File: src/rtl/ula_pkg.sv
// Shared types and instruction field layout for the ALU instruction sequencer.
package ula_pkg;

    localparam int W      = 8;
    localparam int NREG   = 4;
    localparam int RA_W   = 2;
    localparam int INSTR_W = 16;

    // Instruction field positions; imm deliberately overlaps rb
    localparam int OP_MSB  = 15;
    localparam int OP_LSB  = 13;
    localparam int RD_MSB  = 12;
    localparam int RD_LSB  = 11;
    localparam int RA_MSB  = 10;
    localparam int RA_LSB  = 9;
    localparam int RB_MSB  = 8;
    localparam int RB_LSB  = 7;
    localparam int IMM_MSB = 7;
    localparam int IMM_LSB = 0;

    typedef enum logic [2:0] {
        OP_INC0 = 3'b000,
        OP_INC1 = 3'b001,
        OP_OUT  = 3'b010,
        OP_LDI  = 3'b011,
        OP_ADD  = 3'b100,
        OP_SUB  = 3'b101,
        OP_AND  = 3'b110,
        OP_OR   = 3'b111
    } op_t;

    typedef enum logic [1:0] {
        ST_IDLE = 2'd0,
        ST_EXEC = 2'd1,
        ST_OUT  = 2'd2
    } estado_t;

endpackage

File: src/rtl/ula_banco_regs.sv
// Register file: two combinational read ports, one synchronous write port,
// asynchronous clear.
module ula_banco_regs
    import ula_pkg::*;
#(
    parameter int DW = W,
    parameter int NR = NREG,
    parameter int AW = RA_W
) (
    input  logic          clk,
    input  logic          rst_n,
    input  logic [AW-1:0] ra_addr_i,
    input  logic [AW-1:0] rb_addr_i,
    output logic [DW-1:0] ra_data_o,
    output logic [DW-1:0] rb_data_o,
    input  logic          we_i,
    input  logic [AW-1:0] wa_i,
    input  logic [DW-1:0] wd_i
);

    logic [NR-1:0][DW-1:0] regs_q;

    for (genvar g = 0; g < NR; g++) begin : g_reg
        always_ff @(posedge clk or negedge rst_n) begin
            if (!rst_n)
                regs_q[g] <= '0;
            else if (we_i && (wa_i == AW'(g)))
                regs_q[g] <= wd_i;
        end
    end

    assign ra_data_o = regs_q[ra_addr_i];
    assign rb_data_o = regs_q[rb_addr_i];

endmodule

File: src/rtl/ula_sequenciador.sv
// Instruction sequencer feeding an external combinational 8-bit ALU; writes the
// ALU result back to a 4x8 register file, plus load-immediate and register-out ops.
module ula_sequenciador
    import ula_pkg::*;
(
    input  logic               clk,
    input  logic               rst_n,
    input  logic               instr_valid,
    output logic               instr_ready,
    input  logic [INSTR_W-1:0] instr_data,
    output logic [2:0]         ula_ctrl,
    output logic [W-1:0]       ula_src0,
    output logic [W-1:0]       ula_src1,
    input  logic [W-1:0]       ula_result,
    output logic               dout_valid,
    input  logic               dout_ready,
    output logic [W-1:0]       dout_data,
    output logic               zero,
    output logic               busy
);

    estado_t          state_q, state_d;
    op_t              op_q, op_d;
    logic [RA_W-1:0]  rd_q, rd_d;
    logic [W-1:0]     imm_q, imm_d;
    op_t              ctrl_q, ctrl_d;
    logic [W-1:0]     src0_q, src0_d;
    logic [W-1:0]     src1_q, src1_d;
    logic [W-1:0]     dout_q, dout_d;
    logic             zero_q, zero_d;

    op_t              op_in;
    logic [RA_W-1:0]  ra_in, rb_in;
    logic [W-1:0]     ra_data, rb_data;
    logic             we;
    logic [W-1:0]     wd;

    assign op_in = op_t'(instr_data[OP_MSB:OP_LSB]);
    assign ra_in = instr_data[RA_MSB:RA_LSB];
    assign rb_in = instr_data[RB_MSB:RB_LSB];

    ula_banco_regs #(.DW(W), .NR(NREG), .AW(RA_W)) u_banco (
        .clk       (clk),
        .rst_n     (rst_n),
        .ra_addr_i (ra_in),
        .rb_addr_i (rb_in),
        .ra_data_o (ra_data),
        .rb_data_o (rb_data),
        .we_i      (we),
        .wa_i      (rd_q),
        .wd_i      (wd)
    );

    // LDI bypasses the ALU; everything else takes the ALU's answer
    assign wd = (op_q == OP_LDI) ? imm_q : ula_result;

    always_comb begin
        state_d = state_q;
        op_d    = op_q;
        rd_d    = rd_q;
        imm_d   = imm_q;
        ctrl_d  = ctrl_q;
        src0_d  = src0_q;
        src1_d  = src1_q;
        dout_d  = dout_q;
        zero_d  = zero_q;
        we      = 1'b0;
        case (state_q)
            ST_IDLE: begin
                if (instr_valid) begin
                    op_d  = op_in;
                    rd_d  = instr_data[RD_MSB:RD_LSB];
                    imm_d = instr_data[IMM_MSB:IMM_LSB];
                    case (op_in)
                        OP_OUT: begin
                            dout_d  = ra_data;
                            state_d = ST_OUT;
                        end
                        OP_LDI: state_d = ST_EXEC;
                        default: begin
                            ctrl_d  = op_in;
                            src0_d  = ra_data;
                            src1_d  = rb_data;
                            state_d = ST_EXEC;
                        end
                    endcase
                end
            end
            ST_EXEC: begin
                we = 1'b1;
                if (op_q != OP_LDI)
                    zero_d = (ula_result == '0);
                state_d = ST_IDLE;
            end
            ST_OUT: begin
                if (dout_ready)
                    state_d = ST_IDLE;
            end
            default: state_d = ST_IDLE;
        endcase
    end

    always_ff @(posedge clk or negedge rst_n) begin
        if (!rst_n) begin
            state_q <= ST_IDLE;
            op_q    <= OP_INC0;
            rd_q    <= '0;
            imm_q   <= '0;
            ctrl_q  <= OP_INC0;
            src0_q  <= '0;
            src1_q  <= '0;
            dout_q  <= '0;
            zero_q  <= 1'b0;
        end else begin
            state_q <= state_d;
            op_q    <= op_d;
            rd_q    <= rd_d;
            imm_q   <= imm_d;
            ctrl_q  <= ctrl_d;
            src0_q  <= src0_d;
            src1_q  <= src1_d;
            dout_q  <= dout_d;
            zero_q  <= zero_d;
        end
    end

    assign instr_ready = (state_q == ST_IDLE);
    assign busy        = (state_q != ST_IDLE);
    assign dout_valid  = (state_q == ST_OUT);
    assign dout_data   = dout_q;
    assign ula_ctrl    = ctrl_q;
    assign ula_src0    = src0_q;
    assign ula_src1    = src1_q;
    assign zero        = zero_q;

endmodule
File: config.mk
export PLATFORM = asap7
export DESIGN_NAME = ula_sequenciador
export DESIGN_NICKNAME = d
export VERILOG_FILES = /design/src/rtl/ula_pkg.sv /design/src/rtl/ula_banco_regs.sv /design/src/rtl/ula_sequenciador.sv
export SDC_FILE = /design/constraint.sdc
export NUM_CORES = 1
export LEC_CHECK = 0
export ABC_CLOCK_PERIOD_IN_PS = 194
export BUFFER_PORTS_ARGS = -buffer_cell BUFx3_ASAP7_75t_R
export CAP_MARGIN = 0
export CORE_AREA = 2 2 10.8 14.5
export CORNER = BC
export DETAILED_ROUTE_END_ITERATION = 7
export DIE_AREA = 0 0 12.8 16.5
export PLACE_DENSITY = 0.73
export SETUP_SLACK_MARGIN = 10.0
export SYNTH_ARGS = -nofsm -noshare
export SYNTH_HDL_FRONTEND = slang
export SYNTH_SLANG_ARGS = --single-unit
File: constraint.sdc
# times in ps, capacitances in fF
create_clock -name clk -period 194 [get_ports clk]
set_input_delay 19.4 -clock clk [delete_from_list [all_inputs] [get_ports clk]]
set_output_delay 19.4 -clock clk [all_outputs]
set_load 1 [all_outputs]
# After elaboration in Yosys (flattened, before gate mapping)
# Cells that the tools add are included.
totals:
  register_bits: 75
  inputBits: 28
  elab_cells: 51
op_classes:
  order_cmp: 2
  n_eq_ne: 11
  n_mux: 10
  bitwise_logic: 1
  n_reduce_logical: 14
op_table:
  columns: ["cell", "count"]
  rows:
  - ["binary-select mux 8 bit (select 2 bit)", 2]
  - ["2-to-1 mux 8 bit", 3]
  - ["== test 3 x 2 -> 1 bit, second input constant", 3]
  - ["logical NOT 8 bit", 1]
  - ["== test 2 bit, second input constant", 3]
  - ["less-than comparator 2 x 3 -> 1 bit, second input constant", 2]
  - ["2-to-1 mux 2 bit", 3]
  - ["AND reduction 2 bit", 3]
  - ["AND reduction 3 bit", 2]
  - ["== test 2 x 1 -> 1 bit, second input constant", 2]
  - ["logical AND 1 bit", 4]
  - ["logical NOT 2 bit", 2]
  - ["case mux 2 bit (2 select lines)", 1]
  - ["!= test 3 x 2 -> 1 bit, second input constant", 1]
  - ["!= test 2 x 1 -> 1 bit, second input constant", 1]
  - ["!= test 2 bit, second input constant", 1]
  - ["nonzero test 2 bit", 1]
  - ["OR reduction 2 bit", 1]
  - ["2-to-1 mux 1 bit", 1]
  - ["NOT 1 bit", 1]

# Logic depth before layout (Yosys ltp)
# Gate-level depths: netlist of the first run.
logic_depth:
  ltp_word: 4
  ltp_mapped: 7
  depth_no_buf: 4

# Cells and area by module
# A second synthesis of the first run with hierarchy kept.
unflattened:
  cells_unflattened: 435
  hier_area_um2: 59.064
modules_own_cells:
  columns: ["mod", "instances", "cells_per_inst", "area_each_um2", "seq_area_each_um2"]
  rows:
  - ["ula_sequenciador", 1, 201, 29.758, 16.300]
  - ["ula_banco_regs", 1, 234, 29.306, 12.131]

# Worst setup path before layout of the first run
# OpenSTA, ideal clock, no wires.
synth_path:
  path_kind: "reg2reg"
  startpoint: "register state_q[1]"
  endpoint: "register u_banco.regs_q[13] (netlist name)"
  setup_time_ps: 14.7
  arrival_time_ps: 164.9
  t_required_ps: 179.3
  setup_slack_ps: 14.5
  path_stages_with_launch: 7
  path_buffers: 2
  period_less_slack_ps: 179.5
  path_cell_list: "DFFASRHQNx1 > INVx2 > OR4x1 > BUFx3 > BUFx2 > NAND2x1 > OA21x2"
synth_via:
  elab_chain_len: 3
synth_lines:
  columns: ["item", "line_no", "rtl"]
  rows:
  - ["start, declared", "ula_sequenciador.sv:22", "estado_t state_q, state_d;"]
  - ["start signal, assigned", "ula_sequenciador.sv:115", "state_q <= state_d;"]
  - ["== test 2 x 1 -> 1 bit", "ula_sequenciador.sv:68", "case (state_q)"]
  - ["2-to-1 mux 1 bit", "ula_sequenciador.sv:68", null]
  - ["logical AND 1 bit", "ula_banco_regs.sv:27", "else if (we_i && (wa_i == AW'(g)))"]
  - ["end signal, assigned by index", "ula_banco_regs.sv:28", "regs_q[g] <= wd_i;"]
  - ["end, declared", "ula_banco_regs.sv:21", "logic [NR-1:0][DW-1:0] regs_q;"]
# No other way between the ends.
# A chain may end at the register's enable or synchronous reset.

# Worst setup path after layout of the first run
layout_path:
  startpoint: "register state_q[1]"
  endpoint: "register dout_q[6], in the netlist dout_data[6]"
layout_via:
  elab_chain_len: 2
layout_lines:
  columns: ["item", "line_no", "rtl"]
  rows:
  - ["logical NOT 2 bit", "ula_sequenciador.sv:68", null]
  - ["AND reduction 3 bit (no line)", null, null]
  - ["end signal, assigned", "ula_sequenciador.sv:122", "dout_q <= dout_d;"]
  - ["end, declared", "ula_sequenciador.sv:29", "logic [W-1:0] dout_q, dout_d;"]
# No other way between the ends.

==> results of run 1 <==
through the flow:
stage | setup slack [ps] | instances | total power (W) | hold WS (ps) | util
final | 17.7 | 674 | 0.00237 | -0.494 | 0.675
after global routing | 11.8 | 674 | 0.00245 | 0.551 | 0.675
after CTS | 14.6 | 671 | 0.00238 | 1.44 | 0.672
after detailed placement | 21.5 | 632 | 0.00200 | 26.3 | 0.641
after global placement | 23.7 | 632 | 0.00198 | 26.1 | 0.641
after floorplan | 14.5 | 499 | 0.00178 | 2.50 | -
registers in the layout (all words and copies together) (netlist names):
name,cells
ula_ctrl,3
u_banco.regs_q,32
state_q,2
op_q,3
ula_src1,8
ula_src0,8
imm_q,8
rd_q,2
dout_data,8
zero,1
power by group through the flow:
stage	clock network (W)	registers [W]	logic [W]
CTS	0.000382	0.00107	0.000922
finish	0.000378	0.00107	0.000918
floorplan	0	0.00106	0.000719
global placement	0	0.00108	0.000896
global route	0.000399	0.00109	0.000969
detailed placement	0	0.00109	0.000908
worst max-delay path by stage:
| stage | startpoint | slack (ps) | to | cells after the start |
|---|---|---|---|---|
| floorplan | state_q[1]$_DFFE_PN0P_ | 14 | u_banco.regs_q[13]$_DFFE_PN0P_ | 6 |
| global placement | state_q[1]$_DFFE_PN0P_ | 24 | ula_src1[6]$_DFFE_PN0P_ | 5 |
| detailed placement | state_q[1]$_DFFE_PN0P_ | 21 | ula_src1[5]$_DFFE_PN0P_ | 5 |
| CTS | state_q[0]$_DFFE_PN0P_ | 15 | instr_ready | 4 |
| global route | state_q[0]$_DFFE_PN0P_ | 12 | dout_valid | 4 |
| finish | state_q[1]$_DFFE_PN0P_ | 18 | dout_data[6]$_DFFE_PN0P_ | 6 |
worst reg2reg max path, delay by kind of cell (launching register included):
| kind | cells | stage delay (ps) |
|---|---|---|
| AND/OR/NAND/NOR | 3 | 57 |
| flip-flops | 1 | 52 |
| buffers and inverters | 2 | 38 |
| AO/OA/AOI/OAI | 1 | 17 |
Yosys cell counts (all sizes together):
cell type	n	area (um^2)
NAND2	75	6.56
NOR2	16	1.40
OR3	9	0.787
AND2	6	0.525
TIEHI	1	0.0437
OAI21	13	1.52
OR5	1	0.117
BUF	28	2.42
OA211	24	2.80
AOI21	2	0.233
AO21	28	2.45
OR4	15	1.53
AND3	2	0.175
INV	71	3.12
NOR3	1	0.160
DFFASRHQN	75	28.4
NAND3	1	0.160
OA21	57	5.82
repair_timing:
action	in CTS	in global routing
gates resized for setup	0	0
hold buffers	23	0
endpoints found under the hold margin	46	0
setup buffers	0	3
setup endpoints to repair	0	2
cells by family after synthesis:
family                 share of synthesized area
AOI/OAI and AO/OA                          0.220
buffers and inverters                     0.0951
DFF                                        0.488
other                                   0.000751
and+or+nand+nor                            0.196
cells in the final DEF, fill, tap and decap left out, types with 13 or more instances in the layout:
cell         instances
AO21x1              28
OA21x2              57
INVx1               70
BUFx3               70
BUFx2               24
OA211x2             24
OAI21x1             13
TIEHIx1             75
NAND2x1             75
DFFASRHQNx1         75
NOR2x1              16
OR4x1               15
metal layers:
layer  up-vias  GRT usage  routed length, um
M3         222      0.138                569
M2        2212      0.135                387
M7           -    0.00110                  2
M1        1605          -                  -
M4          46     0.0258                116
M6           2   0.000294                  0
M5           2     0.0222                 45
final cells by class:
cell class	instances	area, um^2
clock buffers	12	1.34
repair buffers	97	8.38
flip-flops and latches	75	28.4
inverters	71	3.12
well taps	90	2.62
fillers	632	34.6
tie cells	75	3.28
multi-input cells	250	24.2
clock inverters	4	0.292
==> results.md, run 1 <==
- Largest net degree at the start of global routing: 34
- Post-route ant nets: 0
- Mean number of vias per cell: 6.07
- Max Freq: 5.67 GHz
- Worst path cell trace: BUFx3 > NAND3x1 > OR4x1 > BUFx6f > NAND2x1 > OA21x2
- Comb power frac: 0.388
- Pwr dens: 33,000 nW/um^2
- Crit path DAT: 210 ps
- Clock latency on the worst-skew pair: 48 ps
- Seq/Total Area, Yosys: 0.488
- Synth cell types: 21
- Initial core utilization: 0.548
- Mapped cell area: 58.2 um^2
- Reg2reg start: state_q[1]$_DFFE_PN0P_
- R2r setup slk: 18 ps
- Max IR drop VDD: 7.41 mV
- GRT Overall Usage: 0.0662
- Sw Ratio: 0.329
- CTS buffer count: 9
- Slew headroom: 0.628
- Worst slew pin tran: 119 ps
- NetSw: 0.000781 W
- Vias in the first global route: 3,882
- Critical Path RT: 228 ps
- Length in cells of the worst reg-to-reg path: 6
- Setup repair after global routing missed its margin: no
- Die Footprint: 211 um^2
- Slowest CP cell: DFFASRHQNx1
- Vert. Die Dim: 16.5 um
- N_diodes: 0
- Reg clk slew, reported paths: 20 ps
- Root buffer cell: BUFx4
- Syn-to-layout area delta: 23.1%
- Global-route wire length before repair: 1840 um
- TritonCTS clock tree: done
- Worst Path Buf+Inv: 2
- Routed wire length: 1120 um
- Max-cap violations: 0
- Cell Rows: 45
- Buffers on Ports: 58
- Mapped Avg Cell Area: 0.137 um^2
- Critical path type: reg -> reg
- YS warnings: 1
- Drc violations: 0
- CP Capture Type: flop
- GRT overflow: 0
- CP top delay family: flip-flops
- Startpoint type of the worst setup path: flop
- CTS Sinks: 75
- # setup viols final: 0
- Slowest stage delay, CP: 52 ps
- DR WL/cell: 1.66 um
- Design area: 71.7 um^2
- Internal power: 0.00159 W
- Setup_tns: 0 ps
- IO Pins: 59
- Die width: 12.8 um
- Tmin final: 176 ps
- Initial DRC Count: 71
- WHS: -0.494 ps
- Period utilization: 0.909
- Final Hold Vio Count: 3
- DR pass1 iterations: 4
- Max clock buf depth: 2
- FF+latch count, synth: 75
- Clk network pwr share: 0.160
- Status: finished with violations
- Area after DPL: 68.1 um^2
- H-tree depth: 3
- Final net count: 607
- Failing checks: hold timing
- Slew Limit Fails: 0
- DR vias: 4,089
- Leak: 35.2 nW
- Worst reg2reg path endpoint: dout_data[6]$_DFFE_PN0P_
- Share of post-route cells with drive strength above 1: 0.344
- Cell count after synthesis: 425
- Floorplan Core Area: 106 um^2
- Hold crit path type: in -> async
- Fin Clk Skew: 4.23 ps
- Gpl congestion: 0.564
- DP Wirelength: 855 um
- Part of the power in registers: 0.453
- Crit Path Max Fanout: 17
Note: power is estimated with default switching activity, not from simulation.
==> run 2, diff against run 1 <==
--- a/config.mk
+++ b/config.mk
@@ -8,10 +8,10 @@
 export ABC_CLOCK_PERIOD_IN_PS = 194
 export BUFFER_PORTS_ARGS = -buffer_cell BUFx3_ASAP7_75t_R
 export CAP_MARGIN = 0
-export CORE_AREA = 2 2 10.8 14.5
+export CORE_AREA = 1 1 11.4 11.6
 export CORNER = BC
 export DETAILED_ROUTE_END_ITERATION = 7
-export DIE_AREA = 0 0 12.8 16.5
+export DIE_AREA = 0 0 12.4 12.6
 export PLACE_DENSITY = 0.73
 export SETUP_SLACK_MARGIN = 10.0
 export SYNTH_ARGS = -nofsm -noshare
==> run 2 against run 1 <==
  * The flow now finishes without violations
  * Hold slack better by 2.8 ps
  * Sequential share of layout area unchanged
  * Critical path depth down 1
  * First-iteration DRC count up 23%
  * Die area down 26%
  * Sequential power about the same
  * Via count up 3.3%
  * Fmax down 1.5%
  * Cell count down 1.6%
  * Core utilization down 0.055 points
  * Clock-buffer cell count up 3
==> results.md, run 2 (synthesis gave the netlist of run 1 again) <==
- Status: finished, final reports clean (was finished with violations)
- Drc violations: 0 (unchanged)
- Pwr dens: 32,700 nW/um^2 (was 33,000 nW/um^2)
- # setup viols final: 0 (unchanged)
- Vert. Die Dim: 12.6 um (was 16.5 um)
- Slew Limit Fails: 0 (unchanged)
- Max Freq: 5.58 GHz (was 5.67 GHz)
- Slew headroom: 0.624 (was 0.628)
- Largest net degree at the start of global routing: 37 (was 34)
- Leak: 35.6 nW (was 35.2 nW)
- DR WL/cell: 1.71 um (was 1.66 um)
- Setup_tns: 0 ps (unchanged)
- N_diodes: 0 (unchanged)
- Critical Path RT: 228 ps (about the same)
- Syn-to-layout area delta: 23.1% (unchanged)
- Die Footprint: 156 um^2 (was 211 um^2)
- Root buffer cell: BUFx2 (was BUFx4)
- Hold crit path type: in -> reg (was in -> async)
- Max clock buf depth: 2 (unchanged)
- DR pass1 iterations: 3 (was 4)
- DR vias: 4,225 (was 4,089)
- GRT Overall Usage: 0.0934 (was 0.0662)
- Critical path type: reg -> reg (unchanged)
- Max-cap violations: 0 (unchanged)
- Share of post-route cells with drive strength above 1: 0.348 (was 0.344)
- Comb power frac: 0.398 (was 0.388)
- Gpl congestion: 0.525 (was 0.564)
- Setup repair after global routing missed its margin: no (unchanged)
- Cell Rows: 38 (was 45)
- Final net count: 610 (was 607)
- Startpoint type of the worst setup path: flop (unchanged)
- Die width: 12.4 um (was 12.8 um)
- CTS buffer count: 9 (unchanged)
- Part of the power in registers: 0.454 (was 0.453)
- Most frequent cells in the layout: 75 x NAND2x1, 75 x DFFASRHQNx1, 75 x TIEHIx1, 70 x INVx1, 64 x BUFx3 (was 75 x NAND2x1, 75 x DFFASRHQNx1, 75 x TIEHIx1, 70 x INVx1, 70 x BUFx3)
- Global-route wire length before repair: 1890 um (was 1840 um)
- H-tree depth: 3 (unchanged)
- Floorplan Core Area: 106 um^2 (about the same)
- FILL cells: 603 (was 632)
- CP Capture Type: flop (unchanged)
- Worst slew pin tran: 120 ps (was 119 ps)
- Period utilization: 0.923 (was 0.909)
- DP Wirelength: 785 um (was 855 um)
- Pwr Total: 0.00234 W (was 0.00237 W)
- Initial DRC Count: 87 (was 71)
- Reg clk slew, reported paths: 26 ps (was 20 ps)
- Final Hold Vio Count: 0 (was 3)
- Initial core utilization: 0.548 (about the same)
- Max IR drop VDD: 10.5 mV (was 7.41 mV)
- Internal power: 0.00157 W (was 0.00159 W)
- Routed wire length: 1130 um (was 1120 um)
- Clock latency on the worst-skew pair: 47 ps (was 48 ps)
- Most flops, register: u_banco.regs_q (unchanged)
- TritonCTS clock tree: done (unchanged)
- NetSw: 0.000772 W (was 0.000781 W)
- GRT overflow: 0 (unchanged)
- Sw Ratio: 0.329 (about the same)
- Vias in the first global route: 4,023 (was 3,882)
- Fin Clk Skew: 3.99 ps (was 4.23 ps)
- Clk network pwr share: 0.148 (was 0.160)
- Tmin final: 179 ps (was 176 ps)
- Post-route ant nets: 0 (unchanged)
- Largest register FFs: 32 (unchanged)
- Crit Path Max Fanout: 24 (was 17)
- Buffers on Ports: 58 (unchanged)
- Crit path DAT: 213 ps (was 210 ps)
- CTS Sinks: 75 (unchanged)
- IO Pins: 59 (unchanged)
- Mean number of vias per cell: 6.37 (was 6.07)
[run 2: changes by cell type in the layout (fill, tap and decap cells not counted), sizes merged]
cell / delta
BUF: +6
INV: -3
[run 2: power groups by stage]
stage | sequential [W] | clock (W) | combinational, W
floorplan | 0.00106 | 0 | 0.000719
global placement | 0.00108 | 0 | 0.000904
detailed placement | 0.00108 | 0 | 0.000914
CTS | 0.00106 | 0.000350 | 0.000930
global route | 0.00108 | 0.000370 | 0.000981
finish | 0.00106 | 0.000347 | 0.000932
[run 2: cell type report]
cell class / count / area [um^2] / share of cell area
Tap cell: 76 / 2.22 / 0.0309
Clock inverter: 1 / 0.0729 / 0.00102
Inverter: 71 / 3.12 / 0.0435
Sequential cell: 75 / 28.4 / 0.397
Clock buffer: 15 / 1.40 / 0.0195
Timing Repair Buffer: 100 / 8.95 / 0.125
Tie cell: 75 / 3.28 / 0.0458
Multi-Input combinational cell: 250 / 24.2 / 0.338
[run 2: critical path, stage by stage, from the launching register on]
cell and delay, ps:
DFFASRHQNx1 55, AND3x1 29, BUFx6f 22, OA21x2 29, AND2x2 19, AO21x1 11
[run 2: final timing paths]
path / from / endpoint / slack (ps) / depth (start not counted)
setup / recovery: state_q[1]$_DFFE_PN0P_ / ula_ctrl[0]$_DFFE_PN0P_ / 15 / 5
hold / removal: ula_result[3] / u_banco.regs_q[3]$_DFFE_PN0P_ / 2 / 4
setup reg to reg: state_q[1]$_DFFE_PN0P_ / ula_ctrl[0]$_DFFE_PN0P_ / 15 / 5
hold reg to reg: ula_ctrl[2]$_DFFE_PN0P_ / ula_ctrl[2]$_DFFE_PN0P_ / 38 / 1
max in group asynchronous: rst_n / state_q[1]$_DFFE_PN0P_ / 137 / 4
min in group asynchronous: rst_n / imm_q[3]$_DFFE_PN0P_ / 4 / 4
[run 2: metal layers]
layer	track usage	vias up	wire length, um
M2	0.219	2319	415
M5	0.0359	0	45
M3	0.184	253	551
M1	-	1611	-
M6	0	0	0
M4	0.0215	42	121
M7	0	-	0
[run 2: repair_timing]
item	CTS	global route
hold buffers	26	0
endpoints found under the hold margin	52	0
gates resized for setup	0	1
setup buffers	0	3
endpoints found under the setup margin	0	3
[run 2: through the flow]
step	util	cell area, um^2	hold slack [ps]	setup slack, ps	instances
after CTS	0.671	71.3	1.19	11.1	660
after global routing	0.674	71.7	0.00464	10.0	663
after detailed placement	0.639	68.0	27.0	15.3	618
after global placement	0.639	68.0	26.9	17.6	618
final	0.674	71.7	2.34	14.9	663
after floorplan	-	61.5	2.50	14.5	499
==> run 3, diff against run 2 <==
--- a/config.mk
+++ b/config.mk
@@ -6,7 +6,7 @@
 export NUM_CORES = 1
 export LEC_CHECK = 0
 export ABC_CLOCK_PERIOD_IN_PS = 194
-export BUFFER_PORTS_ARGS = -buffer_cell BUFx3_ASAP7_75t_R
+export BUFFER_PORTS_ARGS = -buffer_cell BUFx2_ASAP7_75t_R
 export CAP_MARGIN = 0
 export CORE_AREA = 1 1 11.4 11.6
 export CORNER = BC
==> run 3 against run 2 <==
  * Critical path depth increased by 1
  * Cell count increased by 0.15%
  * Routed wire length increased by 0.79%
  * Register-to-register slack about the same
  * Setup slack improved by 0.99 ps
  * Final area decreased by 0.75%
  * Critical endpoint is now ula_src1[3]$_DFFE_PN0P_
  * Largest cell class unchanged
==> results.md, run 3 (synthesis gave the netlist of run 1 again) <==
- Status: finished, final reports clean (unchanged)
- CP top delay family: simple AND/OR/NAND/NOR gates (was flip-flops)
- Period utilization: 0.918 (was 0.923)
- Critical Path RT: 238 ps (was 228 ps)
- Slew Limit Fails: 0 (unchanged)
- Tmin final: 178 ps (was 179 ps)
- Global-route wire length before repair: 1860 um (was 1890 um)
- Clock latency on the worst-skew pair: 46 ps (was 47 ps)
- Largest net degree at the start of global routing: 33 (was 37)
- Crit Path Max Fanout: 25 (was 24)
- Post-Route Utilization: 0.669 (was 0.674)
- Setup_tns: 0 ps (unchanged)
- Pwr Total: 0.00236 W (was 0.00234 W)
- TritonCTS clock tree: done (unchanged)
- Initial core utilization: 0.548 (unchanged)
- Vert. Die Dim: 12.6 um (unchanged)
- N_diodes: 0 (unchanged)
- Gpl congestion: 0.553 (was 0.525)
- Post-route ant nets: 0 (unchanged)
- M2 wire length: 414 um (was 415 um)
- DR WL/cell: 1.72 um (was 1.71 um)
- Worst Path Buf+Inv: 2 (was 1)
- Root buffer cell: BUFx2 (unchanged)
- Syn-to-layout area delta: 22.2% (was 23.1%)
- Final Non-Filler Cells: 664 (was 663)
- M3 wire len: 567 um (was 551 um)
- Drc violations: 0 (unchanged)
- DP Wirelength: 813 um (was 785 um)
- Initial DRC Count: 87 (unchanged)
- Final net count: 611 (was 610)
- Most flops, register: u_banco.regs_q (unchanged)
- IO Pins: 59 (unchanged)
- M4 wire len: 117 um (was 121 um)
- DR pass1 iterations: 3 (unchanged)
- Crit path DAT: 222 ps (was 213 ps)
- Worst path cell trace: BUFx3 > AND3x1 > OAI21x1 > BUFx6f > OR3x1 > OA21x2 (was AND3x1 > BUFx6f > OA21x2 > AND2x2 > AO21x1)
- # setup viols final: 0 (unchanged)
- Slowest CP cell: DFFASRHQNx1 (unchanged)
- CTS buffer count: 9 (unchanged)
- CP Capture Type: flop (unchanged)
- Buffers on Ports: 58 (unchanged)
- Slew headroom: 0.655 (was 0.624)
- WHS: 3.29 ps (was 2.34 ps)
- DR vias: 4,198 (was 4,225)
- H-tree depth: 3 (unchanged)
- CTS Sinks: 75 (unchanged)
- Slowest stage delay, CP: 49 ps (was 55 ps)
- Max Freq: 5.61 GHz (was 5.58 GHz)
- Hold crit path type: in -> reg (unchanged)
- Share of post-route cells with drive strength above 1: 0.349 (was 0.348)
- Cell Rows: 38 (unchanged)
- Startpoint type of the worst setup path: flop (unchanged)
- Max clock buf depth: 2 (unchanged)
- GRT Overall Usage: 0.0922 (was 0.0934)
- Reg clk slew, reported paths: 27 ps (was 26 ps)
- Floorplan Core Area: 106 um^2 (unchanged)
- Pwr dens: 33,200 nW/um^2 (was 32,700 nW/um^2)
- Die Footprint: 156 um^2 (unchanged)
- Worst slew pin tran: 110 ps (was 120 ps)
- Max IR drop VDD: 11.5 mV (was 10.5 mV)
- Fin Clk Skew: 3.40 ps (was 3.99 ps)
- Setup repair after global routing missed its margin: no (unchanged)
- Largest register FFs: 32 (unchanged)
- Commonest non-fill, non-tap cell in the layout: BUFx2
- Final Hold Vio Count: 0 (unchanged)
- Vias in the first global route: 3,906 (was 4,023)
- Routed wire length: 1140 um (was 1130 um)
- GRT overflow: 0 (unchanged)
- Die width: 12.4 um (unchanged)
- Mean number of vias per cell: 6.32 (was 6.37)
- Max-cap violations: 0 (unchanged)
- Placed Instances: 620 (was 618)
- Critical path type: reg -> reg (unchanged)
- Leak: 34.6 nW (was 35.6 nW)
- Most frequent cells in the layout: 92 x BUFx2, 75 x NAND2x1, 75 x DFFASRHQNx1, 75 x TIEHIx1, 70 x INVx1 (was 75 x NAND2x1, 75 x DFFASRHQNx1, 75 x TIEHIx1, 70 x INVx1, 64 x BUFx3)
-- run 3: cell count changes in the layout (fill, tap and decap cells not counted), moves of 2 or more --
cell    change
BUFx12      +2
INVx4       +2
BUFx3      -54
BUFx2      +54
-- run 3: area by class of cell --
type / count / area, um^2
Inverter: 71 / 3.12
Tie cell: 75 / 3.28
Fill cell: 595 / 35.2
Tap cell: 76 / 2.22
Multi-Input combinational cell: 250 / 24.2
Sequential cell: 75 / 28.4
Clock buffer: 14 / 1.55
Clock inverter: 2 / 0.175
Timing Repair Buffer: 101 / 8.16
-- run 3: tightest hold or removal path, stage by stage --
cell     delay (ps)
BUFx2            12
INVx1             7
OAI21x1           9
OA21x2           17
-- run 3: per-layer routing --
layer | track usage | share of wire
M7 | 0 | 0
M6 | 0 | 0
M5 | 0.0359 | 0.038
M4 | 0.0220 | 0.10
M3 | 0.181 | 0.50
M2 | 0.216 | 0.36
-- run 3: through the flow --
step	setup WS (ps)	cell area [um^2]
2_1_floorplan	14.5	61.5
3_3_place_gp	29.2	67.3
3_5_place_dp	26.0	67.3
4_1_cts	11.1	71.0
5_1_grt	10.2	71.2
6_report	15.9	71.2
-- run 3: power breakdown --
group / switching [W] / total (W) / internal (W) / leakage (nW)
Clock: 0.000204 / 0.000394 / 0.000191 / 1.33
Sequential: 0.000201 / 0.00107 / 0.000868 / 9.04
Combinational: 0.000381 / 0.000898 / 0.000517 / 24.2
Total: 0.000785 / 0.00236 / 0.00158 / 34.6
-- run 3: final timing paths --
kind	from	endpoint	slack (ps)	cells after the start
max	state_q[0]$_DFFE_PN0P_	ula_src1[3]$_DFFE_PN0P_	16	6
min	ula_result[7]	u_banco.regs_q[7]$_DFFE_PN0P_	3	4
max reg2reg	state_q[0]$_DFFE_PN0P_	ula_src1[3]$_DFFE_PN0P_	16	6
min reg2reg	ula_ctrl[2]$_DFFE_PN0P_	ula_ctrl[2]$_DFFE_PN0P_	38	1
max in group asynchronous	rst_n	ula_src1[3]$_DFFE_PN0P_	150	4
min in group asynchronous	rst_n	u_banco.regs_q[27]$_DFFE_PN0P_	7	4
-- run 3: what timing repair did --
action	CTS	global route
hold endpoints to repair	40	0
hold buffers	24	0
resized for setup	0	0
setup buffers	2	2
setup endpoints to repair	1	2
